This run uses the IHP SG13G2 PDK with a modified .lib file. The gates' delay, capacitance and power values were changed, so the results differ from those of the original IHP SG13G2. The other PDK files (.lef, .gds, wire RC) are unchanged.

<file path="src/rtl/hazard_scoreboard_unit_if.sv">
// Interface between the ID-stage hazard scoreboard and the pipeline it steers.
// The master side is the pipeline (issue/operand info, stage status); the
// slave side is the scoreboard unit producing pipeline-register modes.
interface hazard_scoreboard_unit_if #(
  parameter int GPR_NUM = 32,
  parameter int ADDR_W  = 5,
  parameter int CNT_W   = 32
);
  logic               issue_valid;
  logic               issue_rd_we;
  logic [ADDR_W-1:0]  issue_rd_addr;
  logic [3:0]         issue_lat;
  logic [ADDR_W-1:0]  id_rs1_addr;
  logic [ADDR_W-1:0]  id_rs2_addr;
  logic               id_rs1_re;
  logic               id_rs2_re;
  logic               id_early;
  logic               redirect;
  logic               exe_ready;
  logic               icache_miss;
  logic               dcache_miss;

  logic [1:0]         if_id_mode;
  logic [1:0]         id_exe_mode;
  logic [1:0]         exe_mem_mode;
  logic               if_stall;
  logic [GPR_NUM-1:0] sb_busy;
  logic [CNT_W-1:0]   stall_cnt;
  logic [CNT_W-1:0]   redirect_cnt;

  modport master (
    output issue_valid, issue_rd_we, issue_rd_addr, issue_lat,
    output id_rs1_addr, id_rs2_addr, id_rs1_re, id_rs2_re, id_early,
    output redirect, exe_ready, icache_miss, dcache_miss,
    input  if_id_mode, id_exe_mode, exe_mem_mode, if_stall,
    input  sb_busy, stall_cnt, redirect_cnt
  );

  modport slave (
    input  issue_valid, issue_rd_we, issue_rd_addr, issue_lat,
    input  id_rs1_addr, id_rs2_addr, id_rs1_re, id_rs2_re, id_early,
    input  redirect, exe_ready, icache_miss, dcache_miss,
    output if_id_mode, id_exe_mode, exe_mem_mode, if_stall,
    output sb_busy, stall_cnt, redirect_cnt
  );
endinterface

</file>
<file path="src/rtl/hazard_scoreboard_unit.sv">
// Per-GPR countdown scoreboard with fixed-priority stall/flush resolution.
// Each register holds the number of pipeline advances left until its pending
// result is forwardable to a normal consumer (value 1) or readable in ID by an
// early consumer (value 0). Modes are combinational; state updates on clk.
module hazard_scoreboard_unit #(
  parameter int GPR_NUM = 32,
  parameter int ADDR_W  = 5,
  parameter int MAX_LAT = 8,
  parameter int CNT_W   = 32
) (
  input logic                    clk,
  input logic                    rst,
  hazard_scoreboard_unit_if.slave sb_if
);

  localparam int         SB_W        = $clog2(MAX_LAT + 2);
  localparam logic [1:0] MODE_NORMAL = 2'b00;
  localparam logic [1:0] MODE_STALL  = 2'b01;
  localparam logic [1:0] MODE_FLUSH  = 2'b10;

  logic [SB_W-1:0]    sb_cnt [GPR_NUM];
  logic [SB_W-1:0]    issue_load;
  logic [SB_W-1:0]    rs1_cnt;
  logic [SB_W-1:0]    rs2_cnt;
  logic               rs1_hazard;
  logic               rs2_hazard;
  logic               operand_hazard;
  logic               issue_accept;
  logic               advance;
  logic               redirect_applied;
  logic [1:0]         if_id_mode;
  logic [1:0]         id_exe_mode;
  logic [1:0]         exe_mem_mode;
  logic               if_stall;
  logic [GPR_NUM-1:0] sb_busy;
  logic [CNT_W-1:0]   stall_cnt;
  logic [CNT_W-1:0]   redirect_cnt;

  // Clamp producer latency and convert it to the countdown start value.
  always_comb begin
    issue_load = '0;
    if (int'(sb_if.issue_lat) > MAX_LAT) begin
      issue_load = SB_W'(MAX_LAT + 1);
    end else begin
      issue_load = SB_W'(sb_if.issue_lat) + SB_W'(1);
    end
  end

  // Look up the pending countdown of both ID source registers (x0 reads 0).
  always_comb begin
    rs1_cnt = '0;
    rs2_cnt = '0;
    for (int r = 1; r < GPR_NUM; r++) begin
      if (sb_if.id_rs1_addr == ADDR_W'(r)) rs1_cnt = sb_cnt[r];
      if (sb_if.id_rs2_addr == ADDR_W'(r)) rs2_cnt = sb_cnt[r];
    end
  end

  // Early consumers need the value in ID, so they wait one extra advance.
  always_comb begin
    rs1_hazard = 1'b0;
    rs2_hazard = 1'b0;
    if (sb_if.id_rs1_re && (sb_if.id_rs1_addr != '0)) begin
      rs1_hazard = sb_if.id_early ? (rs1_cnt != '0) : (rs1_cnt > SB_W'(1));
    end
    if (sb_if.id_rs2_re && (sb_if.id_rs2_addr != '0)) begin
      rs2_hazard = sb_if.id_early ? (rs2_cnt != '0) : (rs2_cnt > SB_W'(1));
    end
    operand_hazard = rs1_hazard || rs2_hazard;
  end

  // Fixed-priority resolution of stall and flush sources into stage modes.
  always_comb begin
    if_id_mode       = MODE_NORMAL;
    id_exe_mode      = MODE_NORMAL;
    exe_mem_mode     = MODE_NORMAL;
    if_stall         = 1'b0;
    redirect_applied = 1'b0;
    if (rst) begin
      if_id_mode   = MODE_FLUSH;
      id_exe_mode  = MODE_FLUSH;
      exe_mem_mode = MODE_FLUSH;
    end else if (sb_if.dcache_miss) begin
      if_id_mode   = MODE_STALL;
      id_exe_mode  = MODE_STALL;
      exe_mem_mode = MODE_STALL;
      if_stall     = 1'b1;
    end else if (!sb_if.exe_ready) begin
      // EXE holds its instruction; MEM receives a bubble.
      if_id_mode   = MODE_STALL;
      id_exe_mode  = MODE_STALL;
      exe_mem_mode = MODE_FLUSH;
      if_stall     = 1'b1;
    end else if (operand_hazard) begin
      // A redirect here was computed from stale operands and is dropped.
      if_id_mode  = MODE_STALL;
      id_exe_mode = MODE_FLUSH;
      if_stall    = 1'b1;
    end else if (sb_if.redirect) begin
      if_id_mode       = MODE_FLUSH;
      redirect_applied = 1'b1;
    end else if (sb_if.icache_miss) begin
      if_id_mode = MODE_FLUSH;
      if_stall   = 1'b1;
    end
  end

  assign issue_accept = !rst && sb_if.issue_valid && sb_if.issue_rd_we &&
                        (sb_if.issue_rd_addr != '0) && (id_exe_mode == MODE_NORMAL);
  assign advance      = sb_if.exe_ready && !sb_if.dcache_miss;

  // Countdown per register: a new issue overrides the decrement on its rd.
  always_ff @(posedge clk) begin
    if (rst) begin
      for (int r = 0; r < GPR_NUM; r++) sb_cnt[r] <= '0;
    end else begin
      for (int r = 0; r < GPR_NUM; r++) begin
        if ((r != 0) && issue_accept && (sb_if.issue_rd_addr == ADDR_W'(r))) begin
          sb_cnt[r] <= issue_load;
        end else if (advance && (sb_cnt[r] != '0)) begin
          sb_cnt[r] <= sb_cnt[r] - SB_W'(1);
        end
      end
    end
  end

  // Busy vector mirrors non-zero countdowns.
  always_comb begin
    sb_busy = '0;
    for (int r = 0; r < GPR_NUM; r++) sb_busy[r] = (sb_cnt[r] != '0);
  end

  // Saturating performance counters.
  always_ff @(posedge clk) begin
    if (rst) begin
      stall_cnt    <= '0;
      redirect_cnt <= '0;
    end else begin
      if (if_stall && (stall_cnt != {CNT_W{1'b1}})) begin
        stall_cnt <= stall_cnt + CNT_W'(1);
      end
      if (redirect_applied && (redirect_cnt != {CNT_W{1'b1}})) begin
        redirect_cnt <= redirect_cnt + CNT_W'(1);
      end
    end
  end

  assign sb_if.if_id_mode   = if_id_mode;
  assign sb_if.id_exe_mode  = id_exe_mode;
  assign sb_if.exe_mem_mode = exe_mem_mode;
  assign sb_if.if_stall     = if_stall;
  assign sb_if.sb_busy      = sb_busy;
  assign sb_if.stall_cnt    = stall_cnt;
  assign sb_if.redirect_cnt = redirect_cnt;

endmodule

</file>
<file path="src/flat_wrapper.sv">
// flat-port wrapper written by rule: the top's interface ports become plain ports
module hazard_scoreboard_unit_flat 
#(
  parameter int GPR_NUM = 32,
  parameter int ADDR_W  = 5,
  parameter int MAX_LAT = 8,
  parameter int CNT_W   = 32
)
  (clk, rst, sb_if_issue_valid, sb_if_issue_rd_we, sb_if_issue_rd_addr, sb_if_issue_lat, sb_if_id_rs1_addr, sb_if_id_rs2_addr, sb_if_id_rs1_re, sb_if_id_rs2_re, sb_if_id_early, sb_if_redirect, sb_if_exe_ready, sb_if_icache_miss, sb_if_dcache_miss, sb_if_if_id_mode, sb_if_id_exe_mode, sb_if_exe_mem_mode, sb_if_if_stall, sb_if_sb_busy, sb_if_stall_cnt, sb_if_redirect_cnt);
  hazard_scoreboard_unit_if #(.GPR_NUM(GPR_NUM), .ADDR_W(ADDR_W), .CNT_W(CNT_W)) sb_if_i ();
  input logic clk;
  input logic rst;
  input wire logic [$bits(sb_if_i.issue_valid)-1:0] sb_if_issue_valid;
  input wire logic [$bits(sb_if_i.issue_rd_we)-1:0] sb_if_issue_rd_we;
  input wire logic [$bits(sb_if_i.issue_rd_addr)-1:0] sb_if_issue_rd_addr;
  input wire logic [$bits(sb_if_i.issue_lat)-1:0] sb_if_issue_lat;
  input wire logic [$bits(sb_if_i.id_rs1_addr)-1:0] sb_if_id_rs1_addr;
  input wire logic [$bits(sb_if_i.id_rs2_addr)-1:0] sb_if_id_rs2_addr;
  input wire logic [$bits(sb_if_i.id_rs1_re)-1:0] sb_if_id_rs1_re;
  input wire logic [$bits(sb_if_i.id_rs2_re)-1:0] sb_if_id_rs2_re;
  input wire logic [$bits(sb_if_i.id_early)-1:0] sb_if_id_early;
  input wire logic [$bits(sb_if_i.redirect)-1:0] sb_if_redirect;
  input wire logic [$bits(sb_if_i.exe_ready)-1:0] sb_if_exe_ready;
  input wire logic [$bits(sb_if_i.icache_miss)-1:0] sb_if_icache_miss;
  input wire logic [$bits(sb_if_i.dcache_miss)-1:0] sb_if_dcache_miss;
  output wire logic [$bits(sb_if_i.if_id_mode)-1:0] sb_if_if_id_mode;
  output wire logic [$bits(sb_if_i.id_exe_mode)-1:0] sb_if_id_exe_mode;
  output wire logic [$bits(sb_if_i.exe_mem_mode)-1:0] sb_if_exe_mem_mode;
  output wire logic [$bits(sb_if_i.if_stall)-1:0] sb_if_if_stall;
  output wire logic [$bits(sb_if_i.sb_busy)-1:0] sb_if_sb_busy;
  output wire logic [$bits(sb_if_i.stall_cnt)-1:0] sb_if_stall_cnt;
  output wire logic [$bits(sb_if_i.redirect_cnt)-1:0] sb_if_redirect_cnt;
  assign sb_if_i.issue_valid = sb_if_issue_valid;
  assign sb_if_i.issue_rd_we = sb_if_issue_rd_we;
  assign sb_if_i.issue_rd_addr = sb_if_issue_rd_addr;
  assign sb_if_i.issue_lat = sb_if_issue_lat;
  assign sb_if_i.id_rs1_addr = sb_if_id_rs1_addr;
  assign sb_if_i.id_rs2_addr = sb_if_id_rs2_addr;
  assign sb_if_i.id_rs1_re = sb_if_id_rs1_re;
  assign sb_if_i.id_rs2_re = sb_if_id_rs2_re;
  assign sb_if_i.id_early = sb_if_id_early;
  assign sb_if_i.redirect = sb_if_redirect;
  assign sb_if_i.exe_ready = sb_if_exe_ready;
  assign sb_if_i.icache_miss = sb_if_icache_miss;
  assign sb_if_i.dcache_miss = sb_if_dcache_miss;
  assign sb_if_if_id_mode = sb_if_i.if_id_mode;
  assign sb_if_id_exe_mode = sb_if_i.id_exe_mode;
  assign sb_if_exe_mem_mode = sb_if_i.exe_mem_mode;
  assign sb_if_if_stall = sb_if_i.if_stall;
  assign sb_if_sb_busy = sb_if_i.sb_busy;
  assign sb_if_stall_cnt = sb_if_i.stall_cnt;
  assign sb_if_redirect_cnt = sb_if_i.redirect_cnt;
  hazard_scoreboard_unit #(.GPR_NUM(GPR_NUM), .ADDR_W(ADDR_W), .MAX_LAT(MAX_LAT), .CNT_W(CNT_W)) u_core (.clk(clk), .rst(rst), .sb_if(sb_if_i));
endmodule
</file>
<file path="config.mk">
export PLATFORM = ihp-sg13g2
export DESIGN_NAME = hazard_scoreboard_unit_flat
export DESIGN_NICKNAME = d
export VERILOG_FILES = /design/src/rtl/hazard_scoreboard_unit_if.sv /design/src/rtl/hazard_scoreboard_unit.sv /design/src/flat_wrapper.sv
export SDC_FILE = /design/constraint.sdc
export NUM_CORES = 1
export LEC_CHECK = 0
export BUFFER_PORTS_ARGS = -buffer_cell sg13g2_buf_2
export CAP_MARGIN = 20
export CELL_PAD_IN_SITES_DETAIL_PLACEMENT = 0
export CELL_PAD_IN_SITES_GLOBAL_PLACEMENT = 1
export CORE_MARGIN = 24
export CORE_UTILIZATION = 45
export CTS_BUF_LIST = sg13g2_buf_4
export DETAILED_ROUTE_END_ITERATION = 16
export LIB_FILES = /design/modified/sg13g2_stdcell_typ_1p20V_25C.lib
export PLACE_DENSITY = 0.75
export SYNTH_ARGS = -nofsm -noshare
export SYNTH_HDL_FRONTEND = slang
export SYNTH_SLANG_ARGS = --single-unit
</file>
<file path="constraint.sdc">
create_clock -name clk -period 4.8 [get_ports clk]
set_input_delay 0.24 -clock clk [delete_from_list [all_inputs] [get_ports clk]]
set_output_delay 0.24 -clock clk [all_outputs]
set_load 0.03 [all_outputs]
</file>
<file path="ihp-sg13g2_excerpts/config.mk">
# Excerpt of ihp-sg13g2/config.mk
# The design's config.mk overrides what is set with ?=.
export DONT_USE_CELLS += \
sg13g2_lgcp_1 \
sg13g2_sighold \
sg13g2_slgcp_1 \
sg13g2_dfrbp_2
export IO_PLACER_V ?= Metal2
export IO_PLACER_H ?= Metal3
export MIN_ROUTING_LAYER    ?= Metal2
export MAX_ROUTING_LAYER    ?= Metal5
</file>
<file path="ihp-sg13g2_excerpts/tech.lef">
# Excerpt of ihp-sg13g2/lef/sg13g2_tech.lef
LAYER Metal1
  TYPE ROUTING ;
  DIRECTION HORIZONTAL ;
  PITCH 0.42 ;
  WIDTH 0.16 ;
END Metal1
LAYER Metal2
  TYPE ROUTING ;
  DIRECTION VERTICAL ;
  PITCH 0.48 ;
  WIDTH 0.20 ;
END Metal2
LAYER Metal3
  TYPE ROUTING ;
  DIRECTION HORIZONTAL ;
  PITCH 0.42 ;
  WIDTH 0.20 ;
END Metal3
LAYER Metal4
  TYPE ROUTING ;
  DIRECTION VERTICAL ;
  PITCH 0.48 ;
  WIDTH 0.20 ;
END Metal4
LAYER Metal5
  TYPE ROUTING ;
  DIRECTION HORIZONTAL ;
  PITCH 0.42 ;
  WIDTH 0.20 ;
END Metal5
# Excerpt of ihp-sg13g2/lef/sg13g2_stdcell.lef
SITE CoreSite
  CLASS CORE ;
  SIZE 0.48 BY 3.78 ;
END CoreSite
</file>
<file path="ihp-sg13g2_excerpts/setRC.tcl">
# Excerpt of ihp-sg13g2/setRC.tcl
# kohm/um and pF/um, for estimates until the routed wires are extracted.
set_layer_rc -layer Metal2 -resistance 2.53519E-03 -capacitance 1.69121E-04
set_layer_rc -layer Metal3 -resistance 1.54329E-03 -capacitance 1.82832E-04
set_layer_rc -layer Metal4 -resistance 6.31424E-04 -capacitance 1.66454E-04
set_layer_rc -layer Metal5 -resistance 6.84051E-04 -capacitance 8.57431E-05
set_wire_rc -signal -resistance 2.07259E-03 -capacitance 1.73072E-04
set_wire_rc -clock -resistance 2.48603E-03 -capacitance 1.44812E-04
</file>
<file path="ihp-sg13g2_excerpts/modified/cells.lib">
/* modified .lib: these are not the original PDK's values */
/* Excerpt of the modified library that the flow read. Cells: for some kinds of gate, the type with
   the most instances after synthesis of the first run. Some cells of the worst setup path after
   synthesis of the first run are included. Some of that path's arcs have their delay table, with
   only the index points near the path's slews and loads. Where several tables fit an arc's edges,
   the slowest sets its delay; tables that set no delay on this path are left out. Further tables
   are examples, with their first few index points only. Everything else is left out. */
/* /design/modified/sg13g2_stdcell_typ_1p20V_25C.lib (modified) */
library (sg13g2_stdcell_typ_1p20V_25C) {
  delay_model : table_lookup;
  capacitive_load_unit (1,pf);
  leakage_power_unit : "1pW";
  time_unit : "1ns";
  voltage_unit : "1V";
  input_threshold_pct_fall : 50;
  input_threshold_pct_rise : 50;
  nom_voltage : 1.2;
  output_threshold_pct_fall : 50;
  output_threshold_pct_rise : 50;
  slew_lower_threshold_pct_fall : 20;
  slew_lower_threshold_pct_rise : 20;
  slew_upper_threshold_pct_fall : 80;
  slew_upper_threshold_pct_rise : 80;
  power_lut_template (POWER_7x7ds1) {
    variable_1 : input_transition_time;
    variable_2 : total_output_net_capacitance;
  }
  lu_table_template (TIMING_DELAY_7x7ds1) {
    variable_1 : input_net_transition;
    variable_2 : total_output_net_capacitance;
  }
  power_lut_template (passive_POWER_7x1ds1) {
    variable_1 : input_transition_time;
  }
  cell (sg13g2_a21oi_1) {
    area : 9.072;
    cell_leakage_power : 238.112;
    pin (Y) {
      direction : "output";
      function : "!((A1*A2)+B1)";
      max_capacitance : 0.3;
    }
    pin (A1) {
      direction : "input";
      capacitance : 0.00394824;
    }
    pin (A2) {
      direction : "input";
      capacitance : 0.00399483;
    }
    pin (B1) {
      direction : "input";
      capacitance : 0.00377056;
    }
  }
  cell (sg13g2_a21oi_2) {
    area : 14.5152;
    pin (Y) {
      direction : "output";
      function : "!((A1*A2)+B1)";
      max_capacitance : 0.6;
      timing () {
        related_pin : "A2";
        timing_sense : negative_unate;
        timing_type : combinational;
        cell_fall (TIMING_DELAY_7x7ds1) {
          index_1 ("0.0186, 0.0966, 0.174");
          index_2 ("0.001, 0.0468");
          values ( \
            "0.0492774, 0.166889", \
            "0.0831276, 0.212128", \
            "0.10483, 0.251172" \
          );
        }
      }
    }
    pin (A1) {
      direction : "input";
      capacitance : 0.00761508;
    }
    pin (A2) {
      direction : "input";
      capacitance : 0.00796517;
    }
    pin (B1) {
      direction : "input";
      capacitance : 0.00738854;
    }
  }
  cell (sg13g2_and2_1) {
    area : 9.072;
    cell_leakage_power : 154.123;
    pin (X) {
      direction : "output";
      function : "(A*B)";
      max_capacitance : 0.3;
    }
    pin (A) {
      direction : "input";
      capacitance : 0.00386469;
    }
    pin (B) {
      direction : "input";
      capacitance : 0.0038549;
    }
  }
  cell (sg13g2_and4_2) {
    area : 16.3296;
    pin (X) {
      direction : "output";
      function : "(A*B*C*D)";
      max_capacitance : 0.6;
      timing () {
        related_pin : "B";
        timing_sense : positive_unate;
        timing_type : combinational;
        cell_rise (TIMING_DELAY_7x7ds1) {
          index_1 ("0.174, 0.3294");
          index_2 ("0.001, 0.0468");
          values ( \
            "0.291888, 0.429673", \
            "0.350314, 0.492371" \
          );
        }
      }
    }
    pin (A) {
      direction : "input";
      capacitance : 0.00360798;
    }
    pin (B) {
      direction : "input";
      capacitance : 0.00378872;
    }
    pin (C) {
      direction : "input";
      capacitance : 0.00378539;
    }
    pin (D) {
      direction : "input";
      capacitance : 0.00379559;
    }
  }
  cell (sg13g2_buf_1) {
    area : 7.2576;
    cell_leakage_power : 216.221;
    pin (X) {
      direction : "output";
      function : "A";
      max_capacitance : 0.3;
    }
    pin (A) {
      direction : "input";
      capacitance : 0.00319138;
    }
  }
  cell (sg13g2_buf_4) {
    area : 14.5152;
    pin (X) {
      direction : "output";
      function : "A";
      max_capacitance : 1.2;
      timing () {
        related_pin : "A";
        timing_sense : positive_unate;
        timing_type : combinational;
        cell_fall (TIMING_DELAY_7x7ds1) {
          index_1 ("0.0186, 0.0966, 0.174, 0.3294");
          index_2 ("0.001, 0.0936");
          values ( \
            "0.092418, 0.187436", \
            "0.147771, 0.244281", \
            "0.184297, 0.283895", \
            "0.236273, 0.34304" \
          );
        }
      }
    }
    pin (A) {
      direction : "input";
      capacitance : 0.00522003;
    }
  }
  cell (sg13g2_dfrbpq_1) {
    area : 48.9888;
    cell_leakage_power : 1158.87;
    pin (Q) {
      direction : "output";
      function : "IQ";
      max_capacitance : 0.3;
      timing () {
        related_pin : "CLK";
        timing_sense : non_unate;
        timing_type : rising_edge;
        cell_rise (TIMING_DELAY_7x7ds1) {
          index_1 ("0.0186, 0.0966, 0.174");
          index_2 ("0.039, 0.0648");
          values ( \
            "0.362875, 0.461337", \
            "0.415294, 0.513265", \
            "0.450279, 0.548236" \
          );
        }
      }
    }
    pin (CLK) {
      direction : "input";
      capacitance : 0.00288047;
      internal_power () {
        rise_power (passive_POWER_7x1ds1) {
          index_1 ("0.0186, 0.0966, 0.174");
          values ( \
            "0.00927931, 0.00895482, 0.008977" \
          );
        }
      }
    }
    pin (D) {
      direction : "input";
      capacitance : 0.0014764;
    }
    pin (RESET_B) {
      direction : "input";
      capacitance : 0.00529013;
    }
    ff (IQ,IQN) {
      clear : "RESET_B'";
      clocked_on : "CLK";
      next_state : "D";
    }
  }
  cell (sg13g2_inv_1) {
    area : 5.4432;
    cell_leakage_power : 120.966;
    pin (Y) {
      direction : "output";
      function : "!(A)";
      max_capacitance : 0.3;
      timing () {
        related_pin : "A";
        timing_sense : negative_unate;
        timing_type : combinational;
        cell_rise (TIMING_DELAY_7x7ds1) {
          index_1 ("0.0186, 0.0966, 0.174");
          index_2 ("0.001, 0.0234");
          values ( \
            "0.0246776, 0.101876", \
            "0.0478001, 0.152855", \
            "0.0593512, 0.193236" \
          );
        }
      }
    }
    pin (A) {
      direction : "input";
      capacitance : 0.00318287;
    }
  }
  cell (sg13g2_mux2_1) {
    area : 18.144;
    cell_leakage_power : 335.021;
    pin (X) {
      direction : "output";
      function : "(!S*A0)+(S*A1)";
      max_capacitance : 0.3;
      timing () {
        related_pin : "S";
        timing_sense : negative_unate;
        timing_type : combinational;
        when : "(A0 * !A1)";
        cell_rise (TIMING_DELAY_7x7ds1) {
          index_1 ("0.0186, 0.0966");
          index_2 ("0.001, 0.0234");
          values ( \
            "0.142141, 0.227309", \
            "0.183101, 0.268397" \
          );
        }
      }
      internal_power () {
        related_pin : "S";
        rise_power (POWER_7x7ds1) {
          index_1 ("0.0186, 0.0966, 0.174");
          index_2 ("0.001, 0.0234, 0.039");
          values ( \
            "0.00626297, 0.00652559, 0.00654456", \
            "0.00619995, 0.00644924, 0.00648954", \
            "0.00617842, 0.00637886, 0.00642137" \
          );
        }
      }
    }
    pin (A0) {
      direction : "input";
      capacitance : 0.00378155;
    }
    pin (A1) {
      direction : "input";
      capacitance : 0.00392307;
    }
    pin (S) {
      direction : "input";
      capacitance : 0.00686842;
    }
  }
  cell (sg13g2_nand2_1) {
    area : 7.2576;
    cell_leakage_power : 150.304;
    pin (Y) {
      direction : "output";
      function : "!(A*B)";
      max_capacitance : 0.3;
    }
    pin (A) {
      direction : "input";
      capacitance : 0.00346312;
    }
    pin (B) {
      direction : "input";
      capacitance : 0.00357374;
    }
  }
  cell (sg13g2_nand4_1) {
    area : 10.8864;
    pin (Y) {
      direction : "output";
      function : "!(A*B*C*D)";
      max_capacitance : 0.3;
      timing () {
        related_pin : "D";
        timing_sense : negative_unate;
        timing_type : combinational;
        cell_fall (TIMING_DELAY_7x7ds1) {
          index_1 ("0.0966, 0.174");
          index_2 ("0.001, 0.0234");
          values ( \
            "0.128377, 0.342182", \
            "0.14927, 0.369854" \
          );
        }
      }
    }
    pin (A) {
      direction : "input";
      capacitance : 0.00344524;
    }
    pin (B) {
      direction : "input";
      capacitance : 0.00361241;
    }
    pin (C) {
      direction : "input";
      capacitance : 0.00363488;
    }
    pin (D) {
      direction : "input";
      capacitance : 0.00359921;
    }
  }
  cell (sg13g2_nor2_1) {
    area : 7.2576;
    cell_leakage_power : 97.0205;
    pin (Y) {
      direction : "output";
      function : "!(A+B)";
      max_capacitance : 0.3;
      internal_power () {
        related_pin : "B";
        rise_power (POWER_7x7ds1) {
          index_1 ("0.0186, 0.0966, 0.174");
          index_2 ("0.001, 0.0234, 0.039");
          values ( \
            "0.00156733, 0.00186049, 0.00186224", \
            "0.0015088, 0.00168276, 0.00170768", \
            "0.00161692, 0.00166724, 0.0016806" \
          );
        }
      }
    }
    pin (A) {
      direction : "input";
      capacitance : 0.00337515;
    }
    pin (B) {
      direction : "input";
      capacitance : 0.00324016;
    }
  }
  cell (sg13g2_nor4_2) {
    area : 21.7728;
    pin (Y) {
      direction : "output";
      function : "!(A+B+C+D)";
      max_capacitance : 0.6;
      timing () {
        related_pin : "D";
        timing_sense : negative_unate;
        timing_type : combinational;
        cell_fall (TIMING_DELAY_7x7ds1) {
          index_1 ("0.0186, 0.0966");
          index_2 ("0.001, 0.0468");
          values ( \
            "0.0254675, 0.0822349", \
            "0.0510635, 0.132785" \
          );
        }
      }
    }
    pin (A) {
      direction : "input";
      capacitance : 0.00639236;
    }
    pin (B) {
      direction : "input";
      capacitance : 0.00634605;
    }
    pin (C) {
      direction : "input";
      capacitance : 0.00629599;
    }
    pin (D) {
      direction : "input";
      capacitance : 0.00614271;
    }
  }
  cell (sg13g2_o21ai_1) {
    area : 9.072;
    cell_leakage_power : 288.739;
    pin (Y) {
      direction : "output";
      function : "!((A1+A2)*B1)";
      max_capacitance : 0.3;
      timing () {
        related_pin : "A1";
        timing_sense : negative_unate;
        timing_type : combinational;
        cell_rise (TIMING_DELAY_7x7ds1) {
          index_1 ("0.0186, 0.0966");
          index_2 ("0.001, 0.0234, 0.039");
          values ( \
            "0.0588205, 0.196792, 0.291266", \
            "0.0839065, 0.225308, 0.320031" \
          );
        }
      }
    }
    pin (A1) {
      direction : "input";
      capacitance : 0.00482132;
    }
    pin (A2) {
      direction : "input";
      capacitance : 0.00477706;
    }
    pin (B1) {
      direction : "input";
      capacitance : 0.00458977;
    }
  }
  cell (sg13g2_or3_1) {
    area : 12.7008;
    cell_leakage_power : 158.5;
    pin (X) {
      direction : "output";
      function : "(A+B+C)";
      max_capacitance : 0.3;
      timing () {
        related_pin : "A";
        timing_sense : positive_unate;
        timing_type : combinational;
        cell_rise (TIMING_DELAY_7x7ds1) {
          index_1 ("0.0186, 0.0966, 0.174");
          index_2 ("0.001, 0.0234");
          values ( \
            "0.0626197, 0.128231", \
            "0.102279, 0.168273", \
            "0.129242, 0.196295" \
          );
        }
      }
    }
    pin (A) {
      direction : "input";
      capacitance : 0.00324279;
    }
    pin (B) {
      direction : "input";
      capacitance : 0.00315954;
    }
    pin (C) {
      direction : "input";
      capacitance : 0.00300385;
    }
  }
  cell (sg13g2_tiehi) {
    area : 7.2576;
    cell_leakage_power : 61.5501;
    pin (L_HI) {
      direction : "output";
      function : "1";
    }
  }
  cell (sg13g2_xnor2_1) {
    area : 14.5152;
    cell_leakage_power : 336.947;
    pin (Y) {
      direction : "output";
      function : "!(A^B)";
      max_capacitance : 0.3;
      timing () {
        related_pin : "A";
        timing_sense : non_unate;
        timing_type : combinational;
        cell_rise (TIMING_DELAY_7x7ds1) {
          index_1 ("0.0186, 0.0966");
          index_2 ("0.001, 0.0234, 0.039");
          values ( \
            "0.070171, 0.240475, 0.356488", \
            "0.1057, 0.281972, 0.398454" \
          );
        }
      }
    }
    pin (A) {
      direction : "input";
      capacitance : 0.00646506;
    }
    pin (B) {
      direction : "input";
      capacitance : 0.00585156;
    }
  }
}
</file>
The following results are with the modified .lib, not the original.
The excerpt's cells in the synthesized netlist of the first run.
Instances and area: dfrbpq_1 (count 192, total area 9405.8 um2); nor2_1 (count 184, total area 1335.4 um2); mux2_1 (count 183, total area 3320.4 um2); buf_1 (count 140, total area 1016.1 um2); a21oi_1 (count 137, total area 1242.9 um2); o21ai_1 (count 102, total area 925.3 um2); nand2_1 (count 83, total area 602.4 um2); nand4_1 (count 78, total area 849.1 um2); inv_1 (count 77, total area 419.1 um2); and2_1 (count 56, total area 508.0 um2); or3_1 (count 32, total area 406.4 um2); xnor2_1 (count 16, total area 232.2 um2); buf_4 (count 15, total area 217.7 um2); nor4_2 (count 3, total area 65.3 um2); and4_2 (count 2, total area 32.7 um2); a21oi_2 (count 1, total area 14.5 um2); tiehi (count 1, total area 7.3 um2); types not in the excerpt (21) (count 512, total area 5666.8 um2); all cells (count 1814, total area 26267.5 um2).

Cell delays on the worst setup path before layout of the first run. OpenSTA, ideal clock, no wires.

Kind: reg2reg. Clock arrival at the launching flip-flop: 0.0000 ns.

Arc by arc: dfrbpq_1 (pins CLK->Q, edge in and out rise->rise, slew at the input 0.0000 ns, fanout 6, load 0.0492 pF, cell delay 0.3894 ns); and4_2 (pins B->X, edge in and out rise->rise, slew at the input 0.2830 ns, fanout 4, load 0.0150 pF, cell delay 0.3758 ns); nand4_1 (pins D->Y, edge in and out rise->fall, slew at the input 0.0988 ns, fanout 3, load 0.0139 pF, cell delay 0.2518 ns); nor2_2 (pins B->Y, edge in and out fall->rise, slew at the input 0.2553 ns, fanout 3, load 0.0112 pF, cell delay 0.1317 ns); nand3_1 (pins C->Y, edge in and out rise->fall, slew at the input 0.1110 ns, fanout 1, load 0.0050 pF, cell delay 0.1316 ns); buf_4 (pins A->X, edge in and out fall->fall, slew at the input 0.1208 ns, fanout 4, load 0.0243 pF, cell delay 0.1837 ns); nor4_2 (pins B->Y, edge in and out fall->rise, slew at the input 0.0544 ns, fanout 1, load 0.0123 pF, cell delay 0.2007 ns); buf_8 (pins A->X, edge in and out rise->rise, slew at the input 0.1950 ns, fanout 10, load 0.0361 pF, cell delay 0.2035 ns); and4_2 (pins C->X, edge in and out rise->rise, slew at the input 0.0579 ns, fanout 2, load 0.0118 pF, cell delay 0.2769 ns); a21oi_2 (pins A2->Y, edge in and out rise->fall, slew at the input 0.0893 ns, fanout 3, load 0.0104 pF, cell delay 0.1061 ns); nand4_1 (pins D->Y, edge in and out fall->rise, slew at the input 0.1054 ns, fanout 1, load 0.0123 pF, cell delay 0.1289 ns); buf_8 (pins A->X, edge in and out rise->rise, slew at the input 0.1066 ns, fanout 7, load 0.0832 pF, cell delay 0.1919 ns); buf_16 (pins A->X, edge in and out rise->rise, slew at the input 0.0842 ns, fanout 10, load 0.0605 pF, cell delay 0.1474 ns); nor4_2 (pins D->Y, edge in and out rise->fall, slew at the input 0.0469 ns, fanout 1, load 0.0068 pF, cell delay 0.0431 ns); mux2_1 (pins S->X, edge in and out fall->rise, slew at the input 0.0479 ns, fanout 1, load 0.0015 pF, cell delay 0.1593 ns).

Data arrival time: 2.9219 ns. Required time: 4.6346 ns. Path slack: 1.7127 ns.

The following results are with the modified .lib, not the original.
==> results.json, run 1 <==
{
  "post-route-drc-count": 0,
  "synth_top_area_share_pct": 35.81,
  "htreeDepth": 5,
  "p_per_area_nw_per_um2": 100.9,
  "layoutNonFillerInstCount": 2109,
  "worst_hold_path_type": "input pin to flop",
  "switchingPower_mw": 0.6385,
  "criticalPathCategory": "flop to output pin",
  "min_to": "u_core.sb_if.stall_cnt[26]",
  "min_period_ns": 4.343,
  "dieWidth_um": 289.6,
  "status": "complete, but fails checks",
  "die_y_um": 289.6,
  "yosysWarnings": 1,
  "clock_sinks": 192,
  "cp.arrival_ns": 4.10,
  "placedInstanceArea_um2": 27630,
  "area_growth_pct": 8.088,
  "start_util_pct": 45.69,
  "dieArea_um2": 83870,
  "cts_buffers": 49,
  "pwr-share-seq_pct": 63.0,
  "failed_checks": "max-fanout violations",
  "hold_depth": 3,
  "routed_wl_um": 68350,
  "worst-slew-pin-transition_ns": 0.8202,
  "ios": 133,
  "cts.path.max_buffers": 3,
  "antenna_found_initial": 0,
  "cp.required_ns": 4.56,
  "synthFlopType": "dfrbpq_1",
  "wl_metal4_um": 3792,
  "via_count": 13800,
  "cp_num_buf_inv": 3,
  "peakVddDrop_v": 0.002123,
  "critPathMaxStageDelay_ns": 0.44,
  "maxCapViolations": 0,
  "portBuffers": 132,
  "power_frac_comb_pct": 9.0,
  "cts_setup_buffers": 0,
  "drt_iter0_markers": 1054,
  "finalCritPeriodShare_pct": 90.47,
  "critPathTopFamily": "simple AND/OR/NAND/NOR gates",
  "drv_fanout": 1,
  "worst_slack_ns": 0.4572,
  "ff2ff_path_depth": 11,
  "crit_path_max_fanout": 8,
  "cts_root_buf": "buf_4",
  "avgSynthCellArea_um2": 14.48,
  "path_cells": "nor3_1 > a21oi_1 > nand3_1 > nand4_1 > nor4_1 > o21ai_1 > a22oi_1 > and3_1 > buf_1 > buf_1 > nand2_1 > o21ai_1 > buf_2",
  "cp-end-kind": "output pin",
  "ctsHoldBuffers": 2,
  "synth.cell_area_um2": 26270,
  "total_power_mw": 2.866,
  "slew_headroom_pct": 67.29,
  "ys_seq_elements": 192,
  "dp_slack_ns": 0.8856,
  "reg2reg_from": "u_core.sb_cnt[0][122]",
  "grt_usage_pct": 10.47,
  "dp_hpwl_um": 55180,
  "hold_viol_final": 0,
  "clk_latency_ns": 0.72,
  "worstSetupPathDepth": 13,
  "crit_slowest_cell": "and3_1",
  "setup_violations": 0,
  "finalMaxSlewViolations": 0,
  "ys_seq_area_share_pct": 35.81,
  "min_from": "rst",
  "grt_max_degree": 17,
  "cts_resized": 0,
  "pwr-share-clk_pct": 28.0,
  "drtAntennaViolNets": 0,
  "drt-vias-per-instance": 6.545,
  "clock.fmax_mhz": 230.3,
  "avgRoutedWirePerCell_um": 32.41,
  "nets": 2141,
  "gp_congestion": 0.5682,
  "first_pass_iters": 5,
  "design_area_um2": 28390,
  "grt_first_pass_wirelength_um": 100900,
  "rsz0062_at_grt": "false",
  "grt_pass1_vias": 13550,
  "leakagePower_nw": 2264,
  "placedCellCount": 2057,
  "coreArea_um2": 57500,
  "nWellTaps": 0,
  "startpoint_type": "flop",
  "n_antenna_cell": 0,
  "synthTopCellsByArea": "dfrbpq_1, mux2_1, nor2_1",
  "wl_metal3_um": 32280,
  "drive_above_1_share_pct": 9.578,
  "intPower_mw": 2.225,
  "p_sw_share_pct": 22.28,
  "cts.clk_slew.worst_paths_ns": 0.08,
  "rows": 63,
  "synth_cells": 1814,
  "grt_overflow": 0,
  "tns_ns": 0,
  "yosysTopAreaCell": "dfrbpq_1",
  "r2r_slack_ns": 1.22,
  "synth_cell_types": 38,
  "wl_metal2_um": 31780,
  "finClkSkew_ns": 0.02557,
  "cts_tree": "done",
  "reg2reg_to": "u_core.sb_cnt[0][89]"
}
power by group through the flow:
stage	Combinational, mW	Clock [mW]	Sequential (mW)
CTS	0.253	0.813	1.80
global placement	0.250	0	1.84
global route	0.282	0.883	1.80
floorplan	0.201	0	1.84
finish	0.259	0.801	1.81
detailed placement	0.251	0	1.84
placed cells by master, fill, tap and decap left out, drive strengths merged:
cell         Yosys  final
or4             20     20
tiehi            1    192
inv             81     81
dfrbpq         192    192
nand4           78     78
nand2           83     83
mux2           183    183
and2            56     56
nor2b           71     71
nor3            93     93
a21o            11     11
dlygate4sd3      0      3
nor2           185    185
mux4             3      3
o21ai          102    102
buf            226    327
and3            13     13
a221oi           4      4
xnor2           16     16
nand3b          20     20
nand2b          43     43
or3             32     32
xor2             3      3
or2             18     18
nand3           59     59
and4            12     12
nor4            34     34
a21oi          138    138
a22oi           37     37
through the flow:
| step | hold WS, ns | util, % |
|---|---|---|
| after floorplan | 0.3734 | - |
| after global placement | 0.3964 | 48.06 |
| after detailed placement | 0.4134 | 48.06 |
| after CTS | 0.009319 | 49.35 |
| after global routing | 0.02195 | 49.38 |
| final | 0.09200 | 49.38 |
synthesized netlist by cell type, types with 37 or more instances:
cell,number
a21oi_1,137
a22oi_1,37
and2_1,56
buf_1,140
buf_2,46
dfrbpq_1,192
inv_1,77
mux2_1,183
nand2_1,83
nand2b_1,43
nand3_1,59
nand4_1,78
nor2_1,184
nor2b_1,71
nor3_1,86
o21ai_1,102
sequential cells by signal, indices dropped and copies added, names as in the netlist:
name                       flops
u_core.sb_cnt                128
u_core.sb_if.redirect_cnt     32
u_core.sb_if.stall_cnt        32
how the worst max path moves through the flow:
stage,endpoint,startpoint,slack [ns]
3_5_place_dp,sb_if_if_id_mode[1],sb_if_id_rs1_addr[3],0.89
3_3_place_gp,sb_if_if_id_mode[1],sb_if_id_rs1_addr[4],0.94
6_report,sb_if_if_id_mode[1],u_core.sb_cnt[0][122],0.46
2_1_floorplan,u_core.sb_if.redirect_cnt[19],u_core.sb_if.redirect_cnt[1],1.71
5_1_grt,sb_if_if_id_mode[1],u_core.sb_cnt[0][121],0.06
4_1_cts,sb_if_if_id_mode[1],u_core.sb_cnt[0][122],0.44
area by class of cell:
| cell class | count | area (µm²) |
|---|---|---|
| Timing Repair Buffer | 281 | 2312 |
| Multi-Input combinational cell | 1314 | 14120 |
| Inverter | 81 | 448.2 |
| Fill cell | 3512 | 29100 |
| Clock buffer | 49 | 711.2 |
| Tie cell | 192 | 1393 |
| Sequential cell | 192 | 9406 |
worst register-to-register path, stage delays in order (launching register included):
cell and delay, ns:
dfrbpq_1 0.38, nor3_1 0.33, a21oi_1 0.18, nand3_1 0.10, nand4_1 0.20, nor4_1 0.22
o21ai_1 0.08, a22oi_1 0.31, and3_1 0.44, buf_1 0.29, nand4_1 0.58, mux2_1 0.30
cell families (layout without fill, tap and decap cells):
kind of cell | Yosys count | after routing | share of synthesized area, %
flip-flops | 192 | 192 | 35.81
multiplexers | 186 | 186 | 13.08
other | 1 | 192 | 0.02763
XOR/XNOR | 19 | 19 | 1.050
AO/OA/AOI/OAI | 292 | 292 | 10.59
buffers and inverters | 307 | 411 | 10.40
AND/OR/NAND/NOR | 817 | 817 | 29.05
per-layer routing:
layer	track usage (%)	vias to the layer above	part of all wire, %
Metal1	-	6813	-
Metal3	17.96	521	47
Metal4	0.3607	42	5.5
Metal2	24.09	6427	46
Metal5	0.05701	-	0.73
No activity file was read; power rests on OpenSTA's default activity.
==> run 2: changes to the inputs <==
--- a/config.mk
+++ b/config.mk
@@ -13,5 +13,7 @@
 export CORE_UTILIZATION = 45
 export CTS_BUF_LIST = sg13g2_buf_4
+export CTS_CLUSTER_DIAMETER = 150
 export DETAILED_ROUTE_END_ITERATION = 16
+export GPL_ROUTABILITY_DRIVEN = 1
 export LIB_FILES = /design/modified/sg13g2_stdcell_typ_1p20V_25C.lib
 export PLACE_DENSITY = 0.75
==> constraint.sdc (replaced) <==
create_clock -name clk -period 4.8 [get_ports clk]
set_input_delay 0.96 -clock clk [delete_from_list [all_inputs] [get_ports clk]]
set_output_delay 0.96 -clock clk [all_outputs]
set_load 0.03 [all_outputs]
The following results are with the modified .lib, not the original.
==> run 2 against run 1 <==
Effect of this change:
- the flow still finishes with violations (max-fanout violations)
- clock-buffer cell count stayed put
- fmax is 2.7% lower
- design area is 1.0% higher
- combinational power is 3% higher
- global-route usage is 0.12 points higher
- via count is 0.53% higher
- largest cell class unchanged
==> results.json, run 2 (synthesis gave the netlist of run 1 again) <==
{
  "crit_slowest_cell": "and4_1",
  "tns_ns": 0,
  "rsz0062_at_grt": "false",
  "cts.clk_slew.worst_paths_ns": 0.07,
  "grt_max_degree": 17,
  "startpoint_type": "input pin",
  "fillerInstances": 3478,
  "slew_headroom_pct": 57.88,
  "grt_usage_pct": 10.59,
  "crit_path_max_fanout": 8,
  "worst-slew-pin-transition_ns": 1.056,
  "reg2reg_from": "u_core.sb_if.redirect_cnt[1]",
  "clock_sinks": 192,
  "drt-vias-per-instance": 6.481,
  "nWellTaps": 0,
  "grt_overflow": 0,
  "finalMaxSlewViolations": 0,
  "coreArea_um2": 57500,
  "worst_hold_slack_ns": 0.4507,
  "wl_metal2_um": 32380,
  "area_growth_pct": 9.166,
  "critPathMaxStageDelay_ns": 0.29,
  "min_from": "u_core.sb_cnt[0][3]",
  "cts_root_buf": "buf_4",
  "cts_setup_buffers": 0,
  "ff2ff_path_depth": 12,
  "p_per_area_nw_per_um2": 100.6,
  "cp_num_buf_inv": 4,
  "largest_register": "u_core.sb_cnt",
  "nets": 2173,
  "die_y_um": 289.6,
  "status": "complete, but fails checks",
  "gp_congestion": 0.5649,
  "finClkSkew_ns": 0.02986,
  "min_to": "u_core.sb_cnt[0][3]",
  "grt_first_pass_wirelength_um": 102000,
  "cp.required_ns": 3.84,
  "reg2reg_to": "u_core.sb_if.redirect_cnt[0]",
  "via_count": 13880,
  "antenna_found_initial": 0,
  "portBuffers": 132,
  "leakagePower_nw": 2259,
  "cp_common_cell": "buf_2",
  "wl_metal3_um": 32050,
  "path_cells": "buf_2 > buf_2 > and2_1 > a22oi_1 > nor2_1 > nor4_1 > and4_1 > nand4_1 > o21ai_1 > buf_1 > and4_1 > nor2_1 > buf_2",
  "wl_metal4_um": 4077,
  "htreeDepth": 5,
  "cp-end-kind": "output pin",
  "dieWidth_um": 289.6,
  "rows": 63,
  "dp_hpwl_um": 55820,
  "routed_wl_um": 68930,
  "top_regs": "u_core.sb_cnt x128, u_core.sb_if.redirect_cnt x32, u_core.sb_if.stall_cnt x32",
  "ios": 133,
  "critPathTopFamily": "simple AND/OR/NAND/NOR gates",
  "cts.path.max_buffers": 3,
  "largest_reg_flops": 128,
  "drtAntennaViolNets": 0,
  "dieArea_um2": 83870,
  "layout_common_cells": "dfrbpq_1, tiehi, nor2_1",
  "n_antenna_cell": 0,
  "grt_pass1_vias": 13760,
  "setup_violations": 0,
  "r2r_slack_ns": 1.09,
  "cp.arrival_ns": 3.50,
  "failed_checks": "max-fanout violations",
  "criticalPathCategory": "input pin to output pin",
  "post-route-drc-count": 0,
  "hold_viol_final": 0,
  "drive_above_1_share_pct": 10.28,
  "hold_depth": 2,
  "min_period_ns": 4.464,
  "avgRoutedWirePerCell_um": 32.19,
  "peakVddDrop_v": 0.001495,
  "cts_tree": "done",
  "start_util_pct": 45.69,
  "clk_latency_ns": 0.75,
  "drv_fanout": 1,
  "worst_hold_path_type": "flop to flop",
  "ctsHoldBuffers": 0,
  "maxCapViolations": 0,
  "first_pass_iters": 5,
  "finalCritPeriodShare_pct": 93.01,
  "cts_resized": 0,
  "cts_buffers": 49,
  "clock.fmax_mhz": 224.0,
  "drt_iter0_markers": 959
}
[run 2: cell types whose count changed in the layout (fill, tap and decap cells not counted), sizes merged]
cell	delta
buf	+35
dlygate4sd3	-3
[run 2: where the power goes]
part | internal (mW) | switching (mW)
registers | 1.80 | 0.00509
logic | 0.0666 | 0.201
clock network | 0.364 | 0.446
total | 2.23 | 0.652
[run 2: final cells by class]
type / count / area (µm²) / area share [%]
Inverter: 81 / 448.2 / 1.563
Tie cell: 192 / 1393 / 4.859
Clock buffer: 49 / 711.2 / 2.480
Multi-Input combinational cell: 1314 / 14120 / 49.25
Timing Repair Buffer: 313 / 2595 / 9.048
Sequential cell: 192 / 9406 / 32.80
[run 2: worst register-to-register path: stages (launching register included)]
cell and delay (ns):
dfrbpq_1 0.37, and4_2 0.39, nand4_1 0.30, nor2_2 0.20, nand3_1 0.40, nor4_2 0.32
and4_2 0.38, a21oi_2 0.12, nand4_1 0.22, buf_4 0.29, buf_1 0.30, xor2_1 0.21
nor2_1 0.05
[run 2: stage by stage]
stage          total power, mW  instance area (µm²)  utilization, %  std cells  setup slack [ns]
2_1_floorplan            2.045                27660               -       2005            0.6145
3_3_place_gp             2.105                27950           48.61       2090            0.3162
3_5_place_dp             2.107                27970           48.64       2092            0.2130
4_1_cts                  2.889                28680           49.88       2141            0.3379
5_1_grt                  2.985                28680           49.88       2141            0.1754
6_report                 2.886                28680           49.88       2141            0.3355
[run 2: how the worst max path moves through the flow]
stage                                 end  cells past startpoint                  from
3_5_place_dp        u_core.sb_cnt[0][121]                     15  sb_if_id_rs1_addr[2]
6_report                   sb_if_if_stall                     13  sb_if_id_rs1_addr[4]
5_1_grt                    sb_if_if_stall                     13  sb_if_id_rs1_addr[2]
3_3_place_gp   u_core.sb_if.stall_cnt[17]                     16  sb_if_id_rs1_addr[0]
2_1_floorplan         sb_if_if_id_mode[1]                     14  sb_if_id_rs1_addr[0]
4_1_cts                    sb_if_if_stall                     13  sb_if_id_rs1_addr[4]
[run 2: metal layers]
metal | track usage [%] | part of all wire [%]
Metal3 | 17.75 | 47
Metal4 | 0.5740 | 5.9
Metal5 | 0.1303 | 0.61
Metal2 | 24.58 | 47
==> run 3: changes to the inputs <==
- CELL_PAD_IN_SITES_DETAIL_PLACEMENT: 0 -> 1
The following results are with the modified .lib, not the original.
==> run 3 against run 2 <==
Effect of this change:
- the flow still finishes with violations (max-fanout violations)
- combinational power is 3% higher
- worst setup slack got worse by 0.10 ns
- core utilization is the same
- clock power fell by 1%
- clock-buffer cell count unchanged
- fmax is 2.2% lower
- global-route usage up 0.81 points
- final cell count did not move
- via count increased by 0.43%
- wire length up 6.3%
- power about the same
- critical endpoint is now sb_if_if_id_mode[1]
- largest cell class unchanged
- largest power group unchanged
==> results.json, run 3 (synthesis gave the netlist of run 1 again) <==
{
  "start_util_pct": 45.69,
  "p_per_area_nw_per_um2": 100.6,
  "nWellTaps": 0,
  "rsz0062_at_grt": "false",
  "cts_buffers": 49,
  "maxCapViolations": 0,
  "rows": 63,
  "grt_usage_pct": 11.39,
  "finalCritPeriodShare_pct": 95.11,
  "failed_checks": "max-fanout violations",
  "dieArea_um2": 83870,
  "routed.top_layer": "Metal5",
  "tns_ns": 0,
  "grt_overflow": 0,
  "n_antenna_cell": 0,
  "worst_hold_slack_ns": 0.4451,
  "area_growth_pct": 9.166,
  "ios": 133,
  "largest_reg_flops": 128,
  "avgRoutedWirePerCell_um": 34.24,
  "leakagePower_nw": 2053,
  "antenna_found_initial": 0,
  "crit_slowest_cell": "and3_1",
  "startpoint_type": "input pin",
  "cts.path.max_buffers": 3,
  "cp.required_ns": 3.84,
  "ctsHoldBuffers": 0,
  "slew_headroom_pct": 56.54,
  "cts_resized": 0,
  "portBuffers": 132,
  "finalMaxSlewViolations": 0,
  "wl_metal4_um": 3769,
  "drive_above_1_share_pct": 10.28,
  "worst-slew-pin-transition_ns": 1.090,
  "drt-vias-per-instance": 6.509,
  "worst_hold_path_type": "flop to flop",
  "ff2ff_path_depth": 12,
  "die_y_um": 289.6,
  "setup_violations": 0,
  "drtAntennaViolNets": 0,
  "cts.clk_slew.worst_paths_ns": 0.07,
  "total_power_mw": 2.885,
  "top_regs": "u_core.sb_cnt x128, u_core.sb_if.redirect_cnt x32, u_core.sb_if.stall_cnt x32",
  "layoutNonFillerInstCount": 2141,
  "peakVddDrop_v": 0.001683,
  "first_pass_iters": 4,
  "gp_congestion": 0.5649,
  "nets": 2173,
  "clock_sinks": 192,
  "criticalPathCategory": "input pin to output pin",
  "clock.fmax_mhz": 219.0,
  "dieWidth_um": 289.6,
  "post-route-util_pct": 49.88,
  "cp-end-kind": "output pin",
  "placedCellCount": 2092,
  "cts_root_buf": "buf_4",
  "grt_max_degree": 17,
  "cts_tree": "done",
  "critPathMaxStageDelay_ns": 0.33,
  "post-route-drc-count": 0,
  "wl_metal2_um": 36500,
  "grt_first_pass_wirelength_um": 110300,
  "finClkSkew_ns": 0.04460,
  "routed_wl_um": 73310,
  "path_cells": "buf_2 > buf_2 > and2_1 > a22oi_1 > nor2_1 > nor4_1 > and4_1 > nand4_1 > o21ai_1 > and3_1 > nand2_1 > o21ai_1 > buf_2",
  "largest_register": "u_core.sb_cnt",
  "via_count": 13940,
  "clk_latency_ns": 0.77,
  "grt_pass1_vias": 14550,
  "wl_metal3_um": 32920,
  "status": "complete, but fails checks",
  "hold_viol_final": 0,
  "cts_setup_buffers": 0,
  "min_period_ns": 4.565,
  "coreArea_um2": 57500,
  "drv_fanout": 1,
  "hold_depth": 2,
  "htreeDepth": 5,
  "crit_path_max_fanout": 8,
  "cp_common_cell": "buf_2",
  "drt_iter0_markers": 852,
  "cp.arrival_ns": 3.61,
  "dp_hpwl_um": 59730,
  "layout_common_cells": "dfrbpq_1, tiehi, nor2_1"
}
-- run 3: final timing paths --
kind	startpoint	to	slack, ns
setup / recovery	sb_if_id_rs1_addr[4]	sb_if_if_id_mode[1]	0.23
hold / removal	u_core.sb_cnt[0][3]	u_core.sb_cnt[0][3]	0.45
setup reg to reg	u_core.sb_if.redirect_cnt[1]	u_core.sb_if.redirect_cnt[0]	0.99
hold reg to reg	u_core.sb_cnt[0][3]	u_core.sb_cnt[0][3]	0.45
-- run 3: routing by layer --
| metal | track usage [%] | up-vias |
|---|---|---|
| Metal5 | 0 | - |
| Metal4 | 0.7010 | 15 |
| Metal3 | 18.49 | 478 |
| Metal2 | 27.32 | 6578 |
| Metal1 | - | 6865 |
-- run 3: power by group --
part / internal, mW / switching (mW)
registers: 1.80 / 0.00519
logic: 0.0666 / 0.208
clock network: 0.365 / 0.437
total: 2.23 / 0.651
-- run 3: cell type report --
type	count	area (µm²)
inverter	81	448.2
sequential	192	9406
clock buffer	49	711.2
timing repair buffer	313	2595
tie	192	1393
multi-input combinational	1314	14120
fill	4143	28820
-- run 3: stage by stage --
step	setup slack, ns	cell area, µm²
after CTS	0.2881	28680
after global routing	0.05131	28680
after global placement	0.3162	27950
final	0.2345	28680
after floorplan	0.6145	27660
after detailed placement	0.1854	27970
-- run 3: critical path, delay by kind of cell --
kind                   cells  cell delay, ns
and+or+nand+nor            7            1.45
AOI/OAI and AO/OA          3            0.52
buffers and inverters      3            0.67
